## config.mk

```make
export PLATFORM = asap7
export DESIGN_NAME = mem_port_arbiter
export DESIGN_NICKNAME = d
export VERILOG_FILES = /design/src/rtl/mem_arb_pkg.sv /design/src/rtl/mem_arb_select.sv /design/src/rtl/mem_port_arbiter.sv
export SDC_FILE = /design/constraint.sdc
export NUM_CORES = 1
export LEC_CHECK = 0
export BUFFER_PORTS_ARGS = -buffer_cell BUFx2_ASAP7_75t_R
export CAP_MARGIN = 20
export CORE_MARGIN = 0.5
export CORE_UTILIZATION = 50
export CORNER = TC
export CTS_CLUSTER_SIZE = 16
export DETAILED_ROUTE_END_ITERATION = 10
export GPL_TIMING_DRIVEN = 0
export PLACE_DENSITY = 0.93
export SLEW_MARGIN = 0
export SYNTH_ARGS = -nofsm -noshare
export SYNTH_HDL_FRONTEND = slang
export SYNTH_HIERARCHICAL = 1
export SYNTH_MINIMUM_KEEP_SIZE = 0
export SYNTH_SLANG_ARGS = --single-unit
```

## constraint.sdc

```tcl
# times in ps, capacitances in fF
create_clock -name clockCPU -period 376 [get_ports clockCPU]
set_input_delay 56.4 -clock clockCPU [delete_from_list [all_inputs] [get_ports clockCPU]]
set_output_delay 56.4 -clock clockCPU [all_outputs]
set_load 1 [all_outputs]
```

## src/rtl/mem_arb_pkg.sv

```systemverilog
// mem_arb_pkg: shared types and parameter limits for the data-RAM port arbiter
package mem_arb_pkg;
    typedef enum logic {IDLE, RD_WAIT} state_e;
    typedef enum logic {OWN_P0, OWN_P1} owner_e;
    localparam int RD_LAT_MIN     = 1;
    localparam int RD_LAT_MAX     = 7;
    localparam int STARVE_MIN     = 1;
    localparam int STARVE_MAX_LIM = 15;
    localparam int LAT_W          = 3;
    localparam int STARVE_W       = 4;
endpackage

```

## src/rtl/mem_arb_select.sv

```systemverilog
// mem_arb_select: port priority with a saturating port-1 starvation counter
module mem_arb_select
    import mem_arb_pkg::*;
#(
    parameter int STARVE_MAX = 4
) (
    input  logic       clockCPU,
    input  logic       reset,
    input  logic       en_i,
    input  logic       p0_req_i,
    input  logic       p1_req_i,
    output owner_e     sel_o,
    output logic [1:0] gnt_o
);
    localparam logic [STARVE_W-1:0] LIM = STARVE_W'(STARVE_MAX);
    logic [STARVE_W-1:0] starve_q, starve_d;
    always_comb begin
        sel_o    = (p1_req_i && (starve_q == LIM || !p0_req_i)) ? OWN_P1 : OWN_P0;
        gnt_o    = en_i ? {p1_req_i && sel_o == OWN_P1, p0_req_i && sel_o == OWN_P0} : 2'b00;
        starve_d = (!p1_req_i || gnt_o[1]) ? '0 : (starve_q == LIM ? starve_q : starve_q + 1'b1);
    end
    always_ff @(posedge clockCPU or negedge reset) begin
        if (!reset) starve_q <= '0;
        else        starve_q <= starve_d;
    end
endmodule

```

## src/rtl/mem_port_arbiter.sv

```systemverilog
// mem_port_arbiter: shares the single-port data RAM between the MEM stage and a secondary master.
// Define MEM_ARB_STATS_EN to add saturating grant/conflict counters.
module mem_port_arbiter
    import mem_arb_pkg::*;
#(
    parameter int ADDR_W     = 10,
    parameter int DATA_W     = 32,
    parameter int RD_LAT     = 1,
    parameter int STARVE_MAX = 4
) (
    input  logic              clockCPU,
    input  logic              reset,
    input  logic              p0_req,
    input  logic              p0_we,
    input  logic [ADDR_W-1:0] p0_addr,
    input  logic [DATA_W-1:0] p0_wdata,
    output logic              p0_gnt,
    output logic              p0_rvalid,
    output logic [DATA_W-1:0] p0_rdata,
    output logic              p0_stall,
    input  logic              p1_req,
    input  logic              p1_we,
    input  logic [ADDR_W-1:0] p1_addr,
    input  logic [DATA_W-1:0] p1_wdata,
    output logic              p1_gnt,
    output logic              p1_rvalid,
    output logic [DATA_W-1:0] p1_rdata,
    output logic [ADDR_W-1:0] mem_addr,
    output logic [DATA_W-1:0] mem_wdata,
    output logic              mem_wren,
    input  logic [DATA_W-1:0] mem_q,
    output logic              busy
`ifdef MEM_ARB_STATS_EN
    ,
    output logic [15:0]       stat_gnt0,
    output logic [15:0]       stat_gnt1,
    output logic [15:0]       stat_conflict
`endif
);
    if (RD_LAT < RD_LAT_MIN || RD_LAT > RD_LAT_MAX) begin : g_bad_lat
        $error("mem_port_arbiter: RD_LAT out of range");
    end
    if (STARVE_MAX < STARVE_MIN || STARVE_MAX > STARVE_MAX_LIM) begin : g_bad_starve
        $error("mem_port_arbiter: STARVE_MAX out of range");
    end

    state_e            state_q, state_d;
    owner_e            owner_q, owner_d, sel;
    logic [LAT_W-1:0]  lat_q, lat_d;
    logic [ADDR_W-1:0] raddr_q, raddr_d, sel_addr;
    logic [DATA_W-1:0] p0_rdata_q, p0_rdata_d, p1_rdata_q, p1_rdata_d, sel_wdata;
    logic              p0_rvalid_q, p0_rvalid_d, p1_rvalid_q, p1_rvalid_d;
    logic [1:0]        gnt;
    logic              idle, any_gnt, sel_we, rd_done;

    assign idle = state_q == IDLE;

    mem_arb_select #(.STARVE_MAX(STARVE_MAX)) u_select (
        .clockCPU (clockCPU),
        .reset    (reset),
        .en_i     (idle & reset),
        .p0_req_i (p0_req),
        .p1_req_i (p1_req),
        .sel_o    (sel),
        .gnt_o    (gnt)
    );

    always_comb begin
        any_gnt   = |gnt;
        sel_we    = sel == OWN_P1 ? p1_we    : p0_we;
        sel_addr  = sel == OWN_P1 ? p1_addr  : p0_addr;
        sel_wdata = sel == OWN_P1 ? p1_wdata : p0_wdata;
        rd_done   = !idle && lat_q == LAT_W'(1);
        p0_gnt    = gnt[0];
        p1_gnt    = gnt[1];
        mem_wren  = any_gnt & sel_we;
        mem_addr  = idle ? (any_gnt ? sel_addr : '0) : raddr_q;
        mem_wdata = any_gnt ? sel_wdata : '0;
        busy      = !idle;
        // A port-0 read stalls from its grant cycle through the rvalid cycle.
        p0_stall  = reset & ((p0_req & ~gnt[0]) | (gnt[0] & ~p0_we) | (!idle && owner_q == OWN_P0) | p0_rvalid_q);
        state_d   = state_q;
        owner_d   = owner_q;
        lat_d     = lat_q;
        raddr_d   = raddr_q;
        if (idle && any_gnt && !sel_we) begin
            state_d = RD_WAIT;
            owner_d = sel;
            lat_d   = LAT_W'(RD_LAT);
            raddr_d = sel_addr;
        end else if (!idle) begin
            lat_d = lat_q - 1'b1;
            if (rd_done) state_d = IDLE;
        end
        p0_rvalid_d = rd_done && owner_q == OWN_P0;
        p1_rvalid_d = rd_done && owner_q == OWN_P1;
        p0_rdata_d  = p0_rvalid_d ? mem_q : p0_rdata_q;
        p1_rdata_d  = p1_rvalid_d ? mem_q : p1_rdata_q;
    end

    always_ff @(posedge clockCPU or negedge reset) begin
        if (!reset) begin
            state_q     <= IDLE;
            owner_q     <= OWN_P0;
            lat_q       <= '0;
            raddr_q     <= '0;
            p0_rdata_q  <= '0;
            p1_rdata_q  <= '0;
            p0_rvalid_q <= 1'b0;
            p1_rvalid_q <= 1'b0;
        end else begin
            state_q     <= state_d;
            owner_q     <= owner_d;
            lat_q       <= lat_d;
            raddr_q     <= raddr_d;
            p0_rdata_q  <= p0_rdata_d;
            p1_rdata_q  <= p1_rdata_d;
            p0_rvalid_q <= p0_rvalid_d;
            p1_rvalid_q <= p1_rvalid_d;
        end
    end

    assign p0_rvalid = p0_rvalid_q;
    assign p1_rvalid = p1_rvalid_q;
    assign p0_rdata  = p0_rdata_q;
    assign p1_rdata  = p1_rdata_q;

`ifdef MEM_ARB_STATS_EN
    logic [15:0] gnt0_q, gnt1_q, conf_q;
    always_ff @(posedge clockCPU or negedge reset) begin
        if (!reset) begin
            gnt0_q <= '0;
            gnt1_q <= '0;
            conf_q <= '0;
        end else begin
            if (gnt[0] && gnt0_q != 16'hFFFF) gnt0_q <= gnt0_q + 1'b1;
            if (gnt[1] && gnt1_q != 16'hFFFF) gnt1_q <= gnt1_q + 1'b1;
            if (idle && p0_req && p1_req && conf_q != 16'hFFFF) conf_q <= conf_q + 1'b1;
        end
    end
    assign stat_gnt0     = gnt0_q;
    assign stat_gnt1     = gnt1_q;
    assign stat_conflict = conf_q;
`endif
endmodule

```

### Word-level counts from Yosys, hierarchy flattened

Index checks and enable logic that the tools add are counted.
Widths: inputs -> output; s select.

* add/sub/neg operators: 2
* $mul: 0
* divide/modulo/power cells: 0
* $lt $le $gt $ge: 0
* equal/unequal tests: 3
* shift operators: 0
* multiplexer cells: 15
* bitwise gates (word level): 13
* reductions and logical operators: 16

Operator list (number)
* $mux 32: 2
* $mux 10: 3
* $logic_and 1x1->1: 9
* $mux 4: 2
* $mux 3: 2
* $and 1x1->1: 5
* $mux 1: 5
* $not 1->1: 5
* $add 4x1->4 const B: 1
* $eq 4x3->1 const B: 1
* $eq 3x1->1 const B: 1
* $logic_not 1->1: 3
* $or 1x1->1: 3
* $sub 3x1->3 const B: 1
* $logic_or 1x1->1: 2
* $mux 2: 1
* $ne 2x1->1 const B: 1
* $reduce_bool 2->1: 1
* $reduce_or 2->1: 1

* register bits: 85
* bits in latches: 0
* bits in writable memories: 0
* memory bits (read-only): 0
* output and inout port bits: 113
* memories kept: 0

### Longest topological paths before layout

Gate-level depths: netlist (run 1).

* word-level depth: 13
* depth in mapped cells: 10
* mapped depth without buffers: 7

### Modules after synthesis

Netlist (run 1), hierarchy kept.

Modules (own cells, without submodules)
* mem_port_arbiter: times used 1, cells each 504, area each 65.945 um2, sequential area each 30.705 um2
* mem_arb_select: times used 1, cells each 24, area each 3.528 um2, sequential area each 1.516 um2

### Worst setup path before layout (run 1)

OpenSTA, ideal clock, no wires.

* path type: reg2out
* start point: register state_q
* end point: output mem_addr[2]
* data arrival time: 294.3 ps
* required time: 319.6 ps
* path slack: 25.3 ps
* cell stages (with the launch flop): 10
* cell sequence: DFFASRHQNx1 -> BUFx6f -> BUFx2 -> AND2x2 -> INVx1 -> AOI211x1 -> OR2x2 -> BUFx2 -> AND3x1 -> AO21x1

* longest elaborated chain between the ends: 6

Ends and longest elaborated chain
* from (decl): line mem_port_arbiter.sv:47 `state_e state_q, state_d;`
* from (signal assigned): line mem_port_arbiter.sv:112 `state_q <= state_d;`
* $not 1->1: line mem_port_arbiter.sv:56 `assign idle = state_q == IDLE;`
* $and 1x1->1: line mem_port_arbiter.sv:61 `.en_i (idle & reset),`
* $mux 2: line mem_arb_select.sv:19 `gnt_o = en_i ? {p1_req_i && sel_o == OWN_P1, p0_req_i && sel_o == OWN_P0} : 2'b00;`
* net p0_gnt: line mem_port_arbiter.sv:17 `output logic p0_gnt,`
* $reduce_or 2->1: line mem_port_arbiter.sv:69 `any_gnt = |gnt;`
* $mux 10 (2 in a row): line mem_port_arbiter.sv:77 `mem_addr = idle ? (any_gnt ? sel_addr : '0) : raddr_q;`
* to (decl): line mem_port_arbiter.sv:28 `output logic [ADDR_W-1:0] mem_addr,`

The timed path passes the listed nets, and every way through them passes these cells.

### Worst setup path in the final report (run 1)

* start point: register u_select.starve_q[2]
* end point: output mem_addr[7]

* longest elaborated chain between the ends: 10
* elaborated cells on any way between the ends: 12

Ends and longest elaborated chain
* from (decl): line mem_arb_select.sv:16 `logic [STARVE_W-1:0] starve_q, starve_d;`
* from (signal assigned): line mem_arb_select.sv:24 `else starve_q <= starve_d;`
* $eq 4x3->1 *: line mem_arb_select.sv:18 `sel_o = (p1_req_i && (starve_q == LIM || !p0_req_i)) ? OWN_P1 : OWN_P0;`
* $logic_or 1x1->1 *: line mem_arb_select.sv:18
* $logic_and 1x1->1 *: line mem_arb_select.sv:18
* $mux 1 *: line mem_arb_select.sv:18
* net sel: line mem_port_arbiter.sv:48 `owner_e owner_q, owner_d, sel;`
* $not 1->1: line mem_arb_select.sv:19
* $logic_and 1x1->1: line mem_arb_select.sv:19
* $mux 2: line mem_arb_select.sv:19
* $reduce_or 2->1: line mem_port_arbiter.sv:69
* $mux 10 * (2 in a row): line mem_port_arbiter.sv:77

The timed path passes the listed nets; every way through them passes the cells marked *.

==> flow_results.org, run 1 <==
** Outcome
- The flow ran to the end, but the final reports show violations.
- Failing checks :: setup timing

** Synthesis
- Yosys Warn Count :: 33
- Post-synth design cell area :: 69.47 um2
- The share of the Yosys chip area taken by registers is 0.4638.
- Share of async-settable or async-resettable flops after synthesis :: 1.000
- After synthesis, the netlist uses 26 different library cells.
- Cell types occupying the most area after synthesis :: DFFASRHQNx1_ASAP7_75t_R 46%, AND2x2_ASAP7_75t_R 18%, AO21x2_ASAP7_75t_R 8.8%
- Most area-hungry cell type in the Yosys netlist :: DFFASRHQNx1_ASAP7_75t_R
- Averaged over all synthesized cells, the footprint is 0.1316 um2.
- Of the post-synthesis cell area, the dominant cell type holds 0.4638.
- Among all flip-flop cells after synthesis, the most frequent one is DFFASRHQNx1_ASAP7_75t_R.
- The synthesized design contains 85 register bits.
- Number of cells produced by synthesis :: 528

** Setup path
- In this run the worst path has a maximum fanout of 8.
- The number of cells on the worst reg-to-reg path is 10.
- Capturing element type of the critical path :: primary output
- CP startpoint :: u_select/starve_q[2]
- Across all register-to-register paths, the minimum setup slack is 13 ps.
- The worst setup path is of the reg -> out kind.
- At the worst endpoint, the required time is 320 ps.
- Endpoint of the lowest-slack register-to-register path :: raddr_q[0]
- The worst setup path is launched from a flip-flop.
- The startpoint identified for the worst register-to-register timing path is u_select/starve_q[2].
- Data arrives at the worst endpoint at 349 ps.

** Job
- Max-cap violations in this run came to 0.

** Place
- At the end of routability-driven placement, the weighted congestion stood at 0.6135.
- Detailed placement ended at an HPWL of 1.257 mm.
- Number of placed instances, taps included :: 933
- Timing analysis after detailed placement gives a worst setup slack of -24.90 ps.
- Input/output buffers :: 234

** Routing
- Dividing the detail-routed via count by the number of cells gives 6.062.
- DRC marker count from the first detailed-route iteration :: 138
- Final wirelength :: 1.662 mm
- The count of nets left with antenna violations once routing finished came out at 0.
- After detailed routing, the number of remaining DRC violations is 0.
- Dividing the detail-routed wire length by the instance count gives 1.706 um.
- The first TritonRoute pass finished after 4 iterations.
- Total number of vias :: 5904

** Floorplanning
- 235 I/O pins were placed.
- Die area :: 163.5 um2
- The floorplan step set the die width to 12.79 um.
- Standard cell core area :: 136.0 um2
- In this run the vertical extent of the chip is 12.79 um.
- The initial utilization of the core area, before any placement, comes to 0.5107.
- In this run the core area contains 43 standard-cell rows.

** STA
- The final-report hold violation count was 0.
- Final critical-path required period :: 405.8 ps
- After routing, the total negative slack on setup checks comes to -974.9 ps.
- Pins over their slew limit :: 0
- Headroom to the max-slew limit came out at 0.7556.
- Setup repair after global routing could not meet its margin everywhere.
- Setup violations remaining at the end of the flow were counted as 44.
- Final setup skew :: 4.399 ps
- Final worst-path cycle share :: 1.079
- Fmax :: 2465 MHz
- Setup slack after layout :: -29.76 ps
- Worst slew pin tran :: 78.20 ps

** Finish
- The number of antenna diodes in the final layout is 0.
- Net count, final :: 1005
- Relative to the synthesized area, the layout overhead comes to 43.48%.
- The layout has 647 filler cells.
- Summing all multi-input logic gate instances after layout gives 30.78 um2.
- FF+latch area :: 32.22 um2
- Number of standard cells in the final layout excluding fillers :: 974
- Fraction of layout instances using a drive strength above 1 :: 0.6137

** Power and ir drop
- Portion of total power attributed to the clock network :: 0.116
- Summed over all cells, the static leakage comes to 83.38 nW.
- Power density cells :: 13830 mW/mm2
- Proportion of total power due to net switching :: 0.3251
- Power spent charging and discharging nets :: 448.1 uW
- Internal power comes to 930.2 uW.
- Maximum resistive drop on vdd :: 5.828 mV
- Of the total power, combinational logic draws 0.544.
- Sequential group share of total power :: 0.340
- PnR Total Power :: 1.378 mW

** CTS
- Number of buffers added by the clock tree synthesis step :: 9
- For the worst-skew pair, the clock arrives at the later sink with an insertion delay of 64 ps.
- The clock tree synthesis step divided the H-tree into 3 levels.
- Root Driver :: BUFx4_ASAP7_75t_R
- After clock tree synthesis, the clock-pin slew on the worst setup and hold paths is 28 ps.
- # clock sinks :: 85
- TritonCTS built the clock tree.
- Maximum buffer depth of the clock tree :: 2

** Global routing
- In the global route stage, M4 resource usage came out at 0.05998.
- Global-route usage over all layers :: 0.1246
- Summed over all layers, the global routing overflow is 0.
- Wire length of the first global-routing pass :: 2.637 mm
- Fraction of M3 tracks used by global routing :: 0.2560
- Entering global routing, the biggest net connects 41 pins.
- Number of global-route vias before repair :: 5867
- Global-route M2 utilization :: 0.2585
- The global routing stage identified its most utilized layer as M2.

** Hold path
- The worst hold path belongs to the class in -> async.
==> power groups by stage <==
stage	Sequential (mW)	Clock, mW	Combinational [mW]
after floorplan	0.473	0	0.498
after global placement	0.477	0	0.695
after detailed placement	0.479	0	0.706
after CTS	0.469	0.159	0.742
after global routing	0.475	0.168	0.785
final	0.469	0.159	0.750
==> synth_stat cells, types with 3 or more instances <==
| master | count |
|---|---|
| OAI21x1_ASAP7_75t_R | 4 |
| AO21x2_ASAP7_75t_R | 60 |
| AND3x1_ASAP7_75t_R | 12 |
| DFFASRHQNx1_ASAP7_75t_R | 85 |
| BUFx6f_ASAP7_75t_R | 9 |
| AO21x1_ASAP7_75t_R | 57 |
| INVx1_ASAP7_75t_R | 85 |
| OA21x2_ASAP7_75t_R | 19 |
| OR2x2_ASAP7_75t_R | 3 |
| BUFx2_ASAP7_75t_R | 16 |
| NAND2x1_ASAP7_75t_R | 13 |
| BUFx3_ASAP7_75t_R | 4 |
| AND2x2_ASAP7_75t_R | 141 |
==> logic make-up after synthesis <==
kind of cell              synth area share
and+or+nand+nor                     0.2248
buffers and inverters              0.09717
DFF                                 0.4638
AOI/OAI and AO/OA                   0.2038
xor gates and xnor gates          0.009234
other                             0.001259
==> worst max-delay path, cell delays in order (launching register included) <==
cell and delay [ps]:
DFFASRHQNx1_ASAP7_75t_R 68, INVx1_ASAP7_75t_R 13, AND4x2_ASAP7_75t_R 37, OA21x2_ASAP7_75t_R 36, BUFx6f_ASAP7_75t_R 26, AND2x2_ASAP7_75t_R 20
AO21x1_ASAP7_75t_R 18, AND3x1_ASAP7_75t_R 27, AO21x1_ASAP7_75t_R 19, BUFx3_ASAP7_75t_R 18
==> what timing repair did <==
action / in CTS / in global routing
endpoints found under the setup margin: 44 / 44
endpoints found under the hold margin: 19 / 0
setup buffers: 18 / 4
gates cloned: 2 / 0
pin swaps: 8 / 4
resized for setup: 49 / 26
hold buffers: 1 / 0
==> cell usage in the layout (no fill, tap or decap), types with 2 or more instances in the layout <==
master / count
AO21x2_ASAP7_75t_R: 60
BUFx3_ASAP7_75t_R: 59
NAND2x1_ASAP7_75t_R: 13
BUFx4_ASAP7_75t_R: 9
INVx1_ASAP7_75t_R: 84
OA211x2_ASAP7_75t_R: 2
OA21x2_ASAP7_75t_R: 20
TIEHIx1_ASAP7_75t_R: 85
OR2x2_ASAP7_75t_R: 2
BUFx6f_ASAP7_75t_R: 15
AO21x1_ASAP7_75t_R: 57
BUFx16f_ASAP7_75t_R: 2
BUFx12f_ASAP7_75t_R: 5
CKINVDCx5p33_ASAP7_75t_R: 2
DFFASRHQNx1_ASAP7_75t_R: 85
INVx4_ASAP7_75t_R: 3
AND2x2_ASAP7_75t_R: 138
AND3x1_ASAP7_75t_R: 12
XOR2x2_ASAP7_75t_R: 2
AND4x2_ASAP7_75t_R: 2
AND2x4_ASAP7_75t_R: 4
XNOR2x2_ASAP7_75t_R: 2
BUFx2_ASAP7_75t_R: 208
INVx3_ASAP7_75t_R: 3
OAI21x1_ASAP7_75t_R: 4
OR5x2_ASAP7_75t_R: 2
==> final cells by class <==
type | count | area share
Sequential cell | 85 | 0.3232
Multi-Input combinational cell | 325 | 0.3088
Timing Repair Buffer | 260 | 0.2056
Buffer | 29 | 0.03978
Inverter | 88 | 0.03978
Tie cell | 85 | 0.03730
Tap cell | 86 | 0.02516
Clock inverter | 7 | 0.01112
Clock buffer | 9 | 0.009215
==> per-layer routing <==
layer	vias to the layer above	wire length (um)
M6	0	0
M1	2268	-
M7	-	0
M4	101	264
M2	3010	519
M3	525	809
M5	0	69
==> flip-flops by register name (all words and copies together) (netlist names) <==
register	count
state_q	1
p1_rvalid	1
p1_rdata	32
p0_rvalid	1
lat_q	3
owner_q	1
p0_rdata	32
raddr_q	10
u_select/starve_q	4
==> worst max-delay path by stage <==
stage | cells after the start | endpoint
2_1_floorplan | 9 | mem_addr[2]
3_3_place_gp | 9 | mem_addr[5]
3_5_place_dp | 9 | mem_wdata[23]
4_1_cts | 9 | mem_wdata[23]
5_1_grt | 9 | mem_addr[7]
6_report | 9 | mem_addr[7]
==> through the flow <==
stage	hold slack, ps	utilization	area, um2
global placement	70.47	0.6812	92.67
CTS	6.444	0.7255	98.71
finish	6.534	0.7327	99.68
global route	2.643	0.7327	99.68
floorplan	35.24	-	73.10
detailed placement	64.09	0.6860	93.33
Note: power is estimated with default switching activity, not from simulation.
==> inputs of run 2 (changes only) <==
--- a/config.mk
+++ b/config.mk
@@ -5,15 +5,16 @@
 export SDC_FILE = /design/constraint.sdc
 export NUM_CORES = 1
 export LEC_CHECK = 0
+export ABC_AREA = 1
 export BUFFER_PORTS_ARGS = -buffer_cell BUFx2_ASAP7_75t_R
 export CAP_MARGIN = 20
 export CORE_MARGIN = 0.5
-export CORE_UTILIZATION = 50
+export CORE_UTILIZATION = 55
 export CORNER = TC
 export CTS_CLUSTER_SIZE = 16
 export DETAILED_ROUTE_END_ITERATION = 10
 export GPL_TIMING_DRIVEN = 0
-export PLACE_DENSITY = 0.93
+export PLACE_DENSITY = 0.95
 export SLEW_MARGIN = 0
 export SYNTH_ARGS = -nofsm -noshare
 export SYNTH_HDL_FRONTEND = slang
==> constraint.sdc (replaced) <==
# times in ps, capacitances in fF
create_clock -name clockCPU -period 510 [get_ports clockCPU]
set_input_delay 76.5 -clock clockCPU [delete_from_list [all_inputs] [get_ports clockCPU]]
set_output_delay 76.5 -clock clockCPU [all_outputs]
set_load 1 [all_outputs]
==> run 2 against run 1 <==
The run now ends clean; core utilization increased by 1.7 points; via count increased by 9.3%; cell area increased by 3.3%; critical path type is now in -> out.
==> flow_results.org, run 2 <==
** Floorplanning
- Die Span X :: 12.87 um
- Standard cell core area :: 137.3 um2
- Initial cell density of the core :: 0.5648
- # IOs :: 235
- Die Height :: 12.87 um
- After floorplanning, the core was divided into 43 placement rows.
- Die area :: 165.7 um2

** Global routing
- Maximum number of pins on one net before global-route repair :: 46
- Remaining global-route overflow :: 0
- In the global route stage, overall resource usage came out at 0.1309.
- The via count of the first global-routing pass came to 6112.
- The first global-routing pass estimated 2.793 mm of wire.

** Synthesis
- Each instance of the synthesized netlist takes up on average 0.1286 um2.
- The cell count after synthesis came out at 603.
- The share of the Yosys chip area taken by registers is 0.4155.
- DFFASRHQNx1_ASAP7_75t_R takes more of the synthesized area than any other cell.
- The mapped netlist covers 77.55 um2.
- Post-synth top area share :: 0.4155
- INVx1_ASAP7_75t_R is the most common cell in the netlist.
- Commonest cells in the netlist :: 161 x INVx1_ASAP7_75t_R, 152 x OAI21x1_ASAP7_75t_R, 85 x DFFASRHQNx1_ASAP7_75t_R
- Count of different cell masters after synthesis :: 29
- Cell types occupying the most area after synthesis :: DFFASRHQNx1_ASAP7_75t_R 42%, OAI21x1_ASAP7_75t_R 23%, INVx1_ASAP7_75t_R 9.1%
- During synthesis, Yosys emitted a total of 33 warnings.
- The synthesized design contains 85 register bits.
- Leading register cell type out of synthesis :: DFFASRHQNx1_ASAP7_75t_R
- Counting flops with an async set or reset pin after synthesis yields a share of 1.000.

** STA
- In the post-route analysis, the smallest setup slack over all paths is 16.78 ps.
- Fmax :: 2028 MHz
- Pins over their slew limit :: 0
- The final-report hold violation count came to 0.
- The worst path in the final design needs a cycle of 493.2 ps, including I/O delays and setup.
- Worst slew pin tran :: 151.3 ps
- Final setup skew :: 4.134 ps
- Final worst-path cycle share :: 0.9671
- RSZ-0062 raised after global routing :: no
- Setup violations remaining at the end of the flow were counted as 0.
- The tightest hold path in the finished design has a slack of 19.33 ps.
- Max-slew headroom at the worst pin :: 0.5273

** Finish
- Final design instance area without fill :: 102.9 um2
- Counting the fill cells in the layout gives 666.
- For this run, the post-layout net count is 1054.
- Fraction of layout instances using a drive strength above 1 :: 0.3821
- The area growth from synthesis to layout is 32.73%.
- Inserted Diodes :: 0
- Leaving out fill and tap cells, the most frequent cells in the layout are 252 x BUFx2_ASAP7_75t_R, 161 x INVx1_ASAP7_75t_R, 152 x OAI21x1_ASAP7_75t_R, 85 x DFFASRHQNx1_ASAP7_75t_R, 85 x TIEHIx1_ASAP7_75t_R.
- The library cell used most frequently in the layout, excluding fill and tap cells, is BUFx2_ASAP7_75t_R.

** Routing
- Once detail routing completed, the nets flagged for antenna violations numbered 0.
- For this block, the routed nets add up to 1.743 mm of wire.
- DRC marker count from the first detailed-route iteration :: 107
- Routed via count divided by cell count :: 6.309
- For this run, design rule violations remaining after detail routing come to 0.
- Across all layers, the routed design uses 6454 vias.
- Number of search-and-repair iterations in the first detailed-routing pass :: 4
- Per-cell routed wire length :: 1.704 um

** Hold path
- Worst hold path type :: in -> async

** Setup path
- In this run the critical register-to-register path is launched from state_q.
- The signal on the critical path passes through BUFx3, BUFx24, AND2x2, NAND2x1, NOR2x1, OAI21x1, INVx1, BUFx2, AO21x1, BUFx2.
- Largest stage delay, worst path :: 56 ps
- Depth of the most critical reg-to-reg path :: 10
- The worst setup path is captured at a primary output.
- CP most frequent cell :: BUFx2_ASAP7_75t_R
- The worst setup path is of the in -> out kind.
- Worst setup path endpoint :: mem_addr[7]
- Slowest cell on crit path :: BUFx24_ASAP7_75t_R
- Setup slack, reg-to-reg :: 156 ps
- For the worst setup path, the data required time is 434 ps.
- Max Fanout on Critical Path :: 45
- The critical path starts at reset.
- Data arrival time of the worst path :: 417 ps
- The worst register-to-register path ends at raddr_q[3].
- STA classifies the critical path startpoint as an input pin.

** CTS
- Clock tree synthesis selected as its root buffer the cell BUFx4_ASAP7_75t_R.
- TritonCTS built the clock tree.
- Clock-pin slew was measured on the worst setup and hold paths at 27 ps.
- Clock tree synthesis found a total of 85 sinks.
- Maximum buffer depth of the clock tree :: 2
- After clock tree synthesis, the setup repair step added 0 buffers.
- Post-CTS repair changed the size of 0 cells.
- Clock network latency to the later pin of the worst-skew pair :: 65 ps
- Buffers inserted during clock tree synthesis total 9.
- In this run, post-CTS hold repair placed 0 buffers.
- Count of H-tree levels built during CTS :: 3

** Power and ir drop
- Logic pwr share :: 0.541
- Cell internal power was estimated by the tool at 619.9 uW.
- Sequential group share of total power :: 0.345
- Of the total power, the share spent switching nets is 0.4257.
- Portion of total power attributed to the clock network :: 0.115
- The completed layout was analyzed and its total power is 1.079 mW.
- Power density cells :: 10490 mW/mm2
- Power spent charging and discharging nets :: 459.5 uW
- Static power due to leakage :: 71.91 nW
- Across the VDD grid, the largest voltage drop is 3.319 mV.

** Place
- Routability-driven placement finished with a final weighted congestion of 0.5734.
- During placement, the flow inserted port buffers numbering 234.
- Once detailed placement completed, the half-perimeter wirelength came to 1.373 mm.
- Worst slack, placed :: 29.03 ps
- Placement Cell Area :: 101.2 um2

** Job
- The tool flagged a number of max-cap violations equal to 0.

** Outcome
- The flow ran to the end, and the final reports show no timing, DRC or antenna violations.
run 2: cell count changes after synthesis, sizes merged, moves of 30 or more:
cell and change:
INV +80, OAI21 +148, AND2 -139, NAND2 +54
OA211 +30, AO21 -103
run 2: cells by family after synthesis:
kind of cell	count (synthesis)	synth area share
xor+xnor	3	0.006204
compound gates	204	0.3014
buf+inv	206	0.1397
flops	85	0.4155
simple gates	103	0.1361
other cells	2	0.001128
run 2: power groups by stage:
stage / Sequential (mW) / Clock (mW) / Combinational (mW)
after global routing: 0.377 / 0.130 / 0.613
after global placement: 0.376 / 0 / 0.571
after CTS: 0.372 / 0.123 / 0.585
after floorplan: 0.373 / 0 / 0.413
final: 0.372 / 0.124 / 0.584
after detailed placement: 0.378 / 0 / 0.581
run 2: routing by layer:
| metal | GRT usage | up-vias | wire, um |
|---|---|---|---|
| M3 | 0.2636 | 555 | 842 |
| M1 | - | 2416 | - |
| M5 | 0.04299 | 0 | 111 |
| M6 | 0 | 0 | 0 |
| M4 | 0.05236 | 163 | 236 |
| M2 | 0.2849 | 3320 | 552 |
| M7 | 0 | - | 0 |
run 2: cell type report:
class	count	area (um2)	area share
multi-input combinational	310	34.41	0.3343
sequential	85	32.22	0.3130
timing repair buffer	235	17.51	0.1701
inverter	168	7.480	0.07266
tie	85	3.718	0.03612
buffer	38	3.353	0.03258
tap	86	2.508	0.02436
clock buffer	12	1.371	0.01331
clock inverter	4	0.3645	0.003541
run 2: how the worst min path moves through the flow:
stage | startpoint | to | slack, ps | cells after the start
final | reset | p1_rdata[25] | 19 | 1
after global routing | reset | p1_rdata[25] | 22 | 1
after CTS | reset | p1_rdata[25] | 28 | 1
after detailed placement | p1_rdata[31] | p1_rdata[31] | 66 | 3
after global placement | p1_rdata[25] | p1_rdata[25] | 65 | 3
after floorplan | reset | lat_q[0] | 55 | 0
run 2: per-stage QoR:
stage | utilization | instances | TNS (ps)
floorplan | - | 686 | 0
global placement | 0.7338 | 1006 | -1365
detailed placement | 0.7371 | 1007 | 0
CTS | 0.7497 | 1023 | 0
global route | 0.7497 | 1023 | 0
finish | 0.7497 | 1023 | 0
run 2: worst max-delay path: cells and delay by family:
kind,cells,cell delay (ps)
buf+inv,5,175
compound gates,2,59
simple gates,3,80
==> inputs of run 3 (changes only) <==
--- a/config.mk
+++ b/config.mk
@@ -8,8 +8,10 @@
 export ABC_AREA = 1
 export BUFFER_PORTS_ARGS = -buffer_cell BUFx2_ASAP7_75t_R
 export CAP_MARGIN = 20
+export CELL_PAD_IN_SITES_DETAIL_PLACEMENT = 1
+export CELL_PAD_IN_SITES_GLOBAL_PLACEMENT = 1
 export CORE_MARGIN = 0.5
-export CORE_UTILIZATION = 55
+export CORE_UTILIZATION = 41
 export CORNER = TC
 export CTS_CLUSTER_SIZE = 16
 export DETAILED_ROUTE_END_ITERATION = 10
==> run 3 against run 2 <==
Sequential share of layout area fell by 0.20 points; clock power barely moved; register-to-register slack improved by 5 ps; count of clock-buffer cells in the layout fell by 1; sequential power barely moved; clock skew rose by 0.14 ps; die area rose by 31%; core utilization fell by 19 points; hold slack got worse by 11 ps; non-clock buffer count rose by 1; combinational power rose by 2%; power rose by 1.3%; critical endpoint is now mem_addr[0]; largest power group unchanged; highest routed layer unchanged.
==> flow_results.org, run 3 (synthesis results as in run 2) <==
** CTS
- Clock tree from TritonCTS :: built
- The clock passes through at most 2 buffers.
- CTS Hold Bufs :: 0
- The number of clock buffers added by TritonCTS is 9.
- PostCTS Resize Cnt :: 0
- Clk slew on worst S/H paths :: 27 ps
- CTS placed an instance of BUFx4_ASAP7_75t_R at the clock tree root.
- In this run the post-CTS setup repair buffer count came out at 0.
- At the later pin of the worst-skew pair, clock insertion delay measures 64 ps.
- # clock sinks :: 85
- The H-tree was split into 3 levels.

** Hold path
- Worst hold path type :: in -> async

** STA
- Final worst-path cycle share :: 0.9465
- Fmax :: 2072 MHz
- Counting I/O delays and the setup requirement, the final critical path takes 482.7 ps.
- The worst pin sits at a relative slew slack of 0.7771.
- Final setup skew :: 4.278 ps
- The number of max-slew violations in the final report was 0.
- RSZ-0062 raised after global routing :: no
- Setup violations remaining at the end of the flow were counted as 0.
- Setup TNS :: 0 ps
- For the pin with the worst max-slew slack, the measured transition is 71.34 ps.
- The final-report hold violation count was 0.

** Place
- Final HPWL DP :: 1.617 mm
- After detailed placement, the total cell area comes to 101.9 um2.
- In this run the tool buffered the top-level ports with 234 buffer cells.
- The congestion estimate from routability-driven global placement came to 0.5413.

** Routing
- Total DRC errors in the routed layout :: 0
- M4 layer wire length in the routed design :: 236 um
- Total number of vias :: 6463
- Routed length on M3 :: 1.091 mm
- The first detailed-routing pass ran for 3 iterations.
- In the routed layout, each cell is associated on average with a via count of 6.226.
- After detailed routing, the average wire length per cell comes to 2.033 um.
- DRT antenna net count :: 0
- For this block, the routed nets add up to 2.110 mm of wire.
- DRC marker count from the first detailed-route iteration :: 119
- For this block, wires on M2 add up to 674 um.

** Power and ir drop
- Total power for the finished layout comes to 1.093 mW.
- Power density cells :: 10550 mW/mm2
- Static power due to leakage :: 72.31 nW
- Maximum resistive drop on vdd :: 2.819 mV

** Setup path
- Of all nets on the critical path, the largest fanout is 10.
- For the worst setup path, the data arrival time is 406 ps.
- Worst Path Class, Setup :: reg -> out
- Capturing element type of the critical path :: primary output
- The startpoint identified for the worst register-to-register timing path is state_q.
- Setup crit start kind :: flip-flop
- Required time at the worst-slack endpoint :: 434 ps
- The most critical setup path has its startpoint at state_q.

** Floorplanning
- From left edge to right edge, the die measures 14.75 um.
- For this configuration, the core starts out at a cell density of 0.4205.
- Die Height :: 14.75 um
- # IOs :: 235
- Rows :: 50
- The core region is 184.4 um2.
- The floorplan step defined a die boundary enclosing 217.7 um2.

** Finish
- Fraction of layout instances using a drive strength above 1 :: 0.3827
- FF+latch area :: 32.22 um2
- Leaving out fill and tap cells, the most frequent cell in the layout is BUFx2_ASAP7_75t_R.
- In the final layout, the multi-input gates occupy 34.41 um2.
- In the layout the commonest cells are 251 x BUFx2_ASAP7_75t_R, 161 x INVx1_ASAP7_75t_R, 152 x OAI21x1_ASAP7_75t_R, 85 x DFFASRHQNx1_ASAP7_75t_R, 85 x TIEHIx1_ASAP7_75t_R.
- Net count, final :: 1055
- 0 antenna diodes ended up in the layout.
- Layout fillers :: 1430
- Syn-to-layout area delta :: 33.60%
- Once layout is done, the placed cells without fillers occupy 103.6 um2.

** Global routing
- Maximum number of pins on one net before global-route repair :: 42
- Wire length of the first global-routing pass :: 3.259 mm
- Global-route usage over all layers :: 0.1192
- The via count of the first global-routing pass was 6541.
- Summed over all layers, the global routing overflow is 0.

** Job
- Max-cap violations in this run came to 0.

** Outcome
- The run finished with clean final reports.
## run 3: changes by cell type in the layout (fill, tap and decap cells not counted)
cell / change
BUFx8_ASAP7_75t_R: +1
BUFx2_ASAP7_75t_R: -1
BUFx16f_ASAP7_75t_R: +1
INVx5_ASAP7_75t_R: -1
INVx3_ASAP7_75t_R: +2
BUFx10_ASAP7_75t_R: -1
## run 3: power breakdown
group	total, mW	internal, mW	switching, mW
sequential	0.375	0.331	0.0445
combinational	0.596	0.237	0.359
clock	0.122	0.0495	0.0726
## run 3: worst paths after layout
path / endpoint / slack [ps] / cells after the start
worst min register to register: p0_rdata[19] / 64 / 3
worst max register to register: raddr_q[6] / 161 / 10
worst min-delay path: p1_rdata[30] / 8 / 1
worst max-delay path: mem_addr[0] / 27 / 10
min in group clockCPU: p0_rdata[1] / 30 / 3
max in group asynchronous: raddr_q[2] / 399 / 3
## run 3: worst max-delay path: stages, from the launching register on
cell and delay [ps]:
DFFASRHQNx1_ASAP7_75t_R 63, BUFx6f_ASAP7_75t_R 29, BUFx2_ASAP7_75t_R 39, AND2x2_ASAP7_75t_R 37
NAND2x1_ASAP7_75t_R 14, NOR2x1_ASAP7_75t_R 24, OAI21x1_ASAP7_75t_R 32, INVx1_ASAP7_75t_R 18
BUFx2_ASAP7_75t_R 34, AO21x1_ASAP7_75t_R 28, BUFx2_ASAP7_75t_R 21
## run 3: routing by layer
layer	up-vias	share of wire	GRT usage
M1	2418	-	-
M5	0	0.051	0.03103
M4	139	0.11	0.04082
M3	438	0.52	0.2607
M6	0	0	0
M7	-	0	0
M2	3468	0.32	0.2452
## run 3: through the flow
stage / utilization / setup WS, ps / std cells / hold slack, ps
floorplan: - / 141.2 / 686 / 55.34
global placement: 0.5485 / -44.12 / 1020 / 65.33
detailed placement: 0.5526 / 74.55 / 1022 / 65.87
CTS: 0.5617 / 23.79 / 1038 / 7.872
global route: 0.5617 / 9.437 / 1038 / 7.244
finish: 0.5617 / 27.30 / 1038 / 8.068
## run 3: final cells by class
class / instances / area share
multi-input cells: 310 / 0.3321
repair buffers: 236 / 0.1721
inverters: 168 / 0.07219
clock inverters: 5 / 0.003940
tie cells: 85 / 0.03589
clock buffers: 11 / 0.01224
flip-flops and latches: 85 / 0.3110
well taps: 100 / 0.02815
plain buffers: 38 / 0.03237
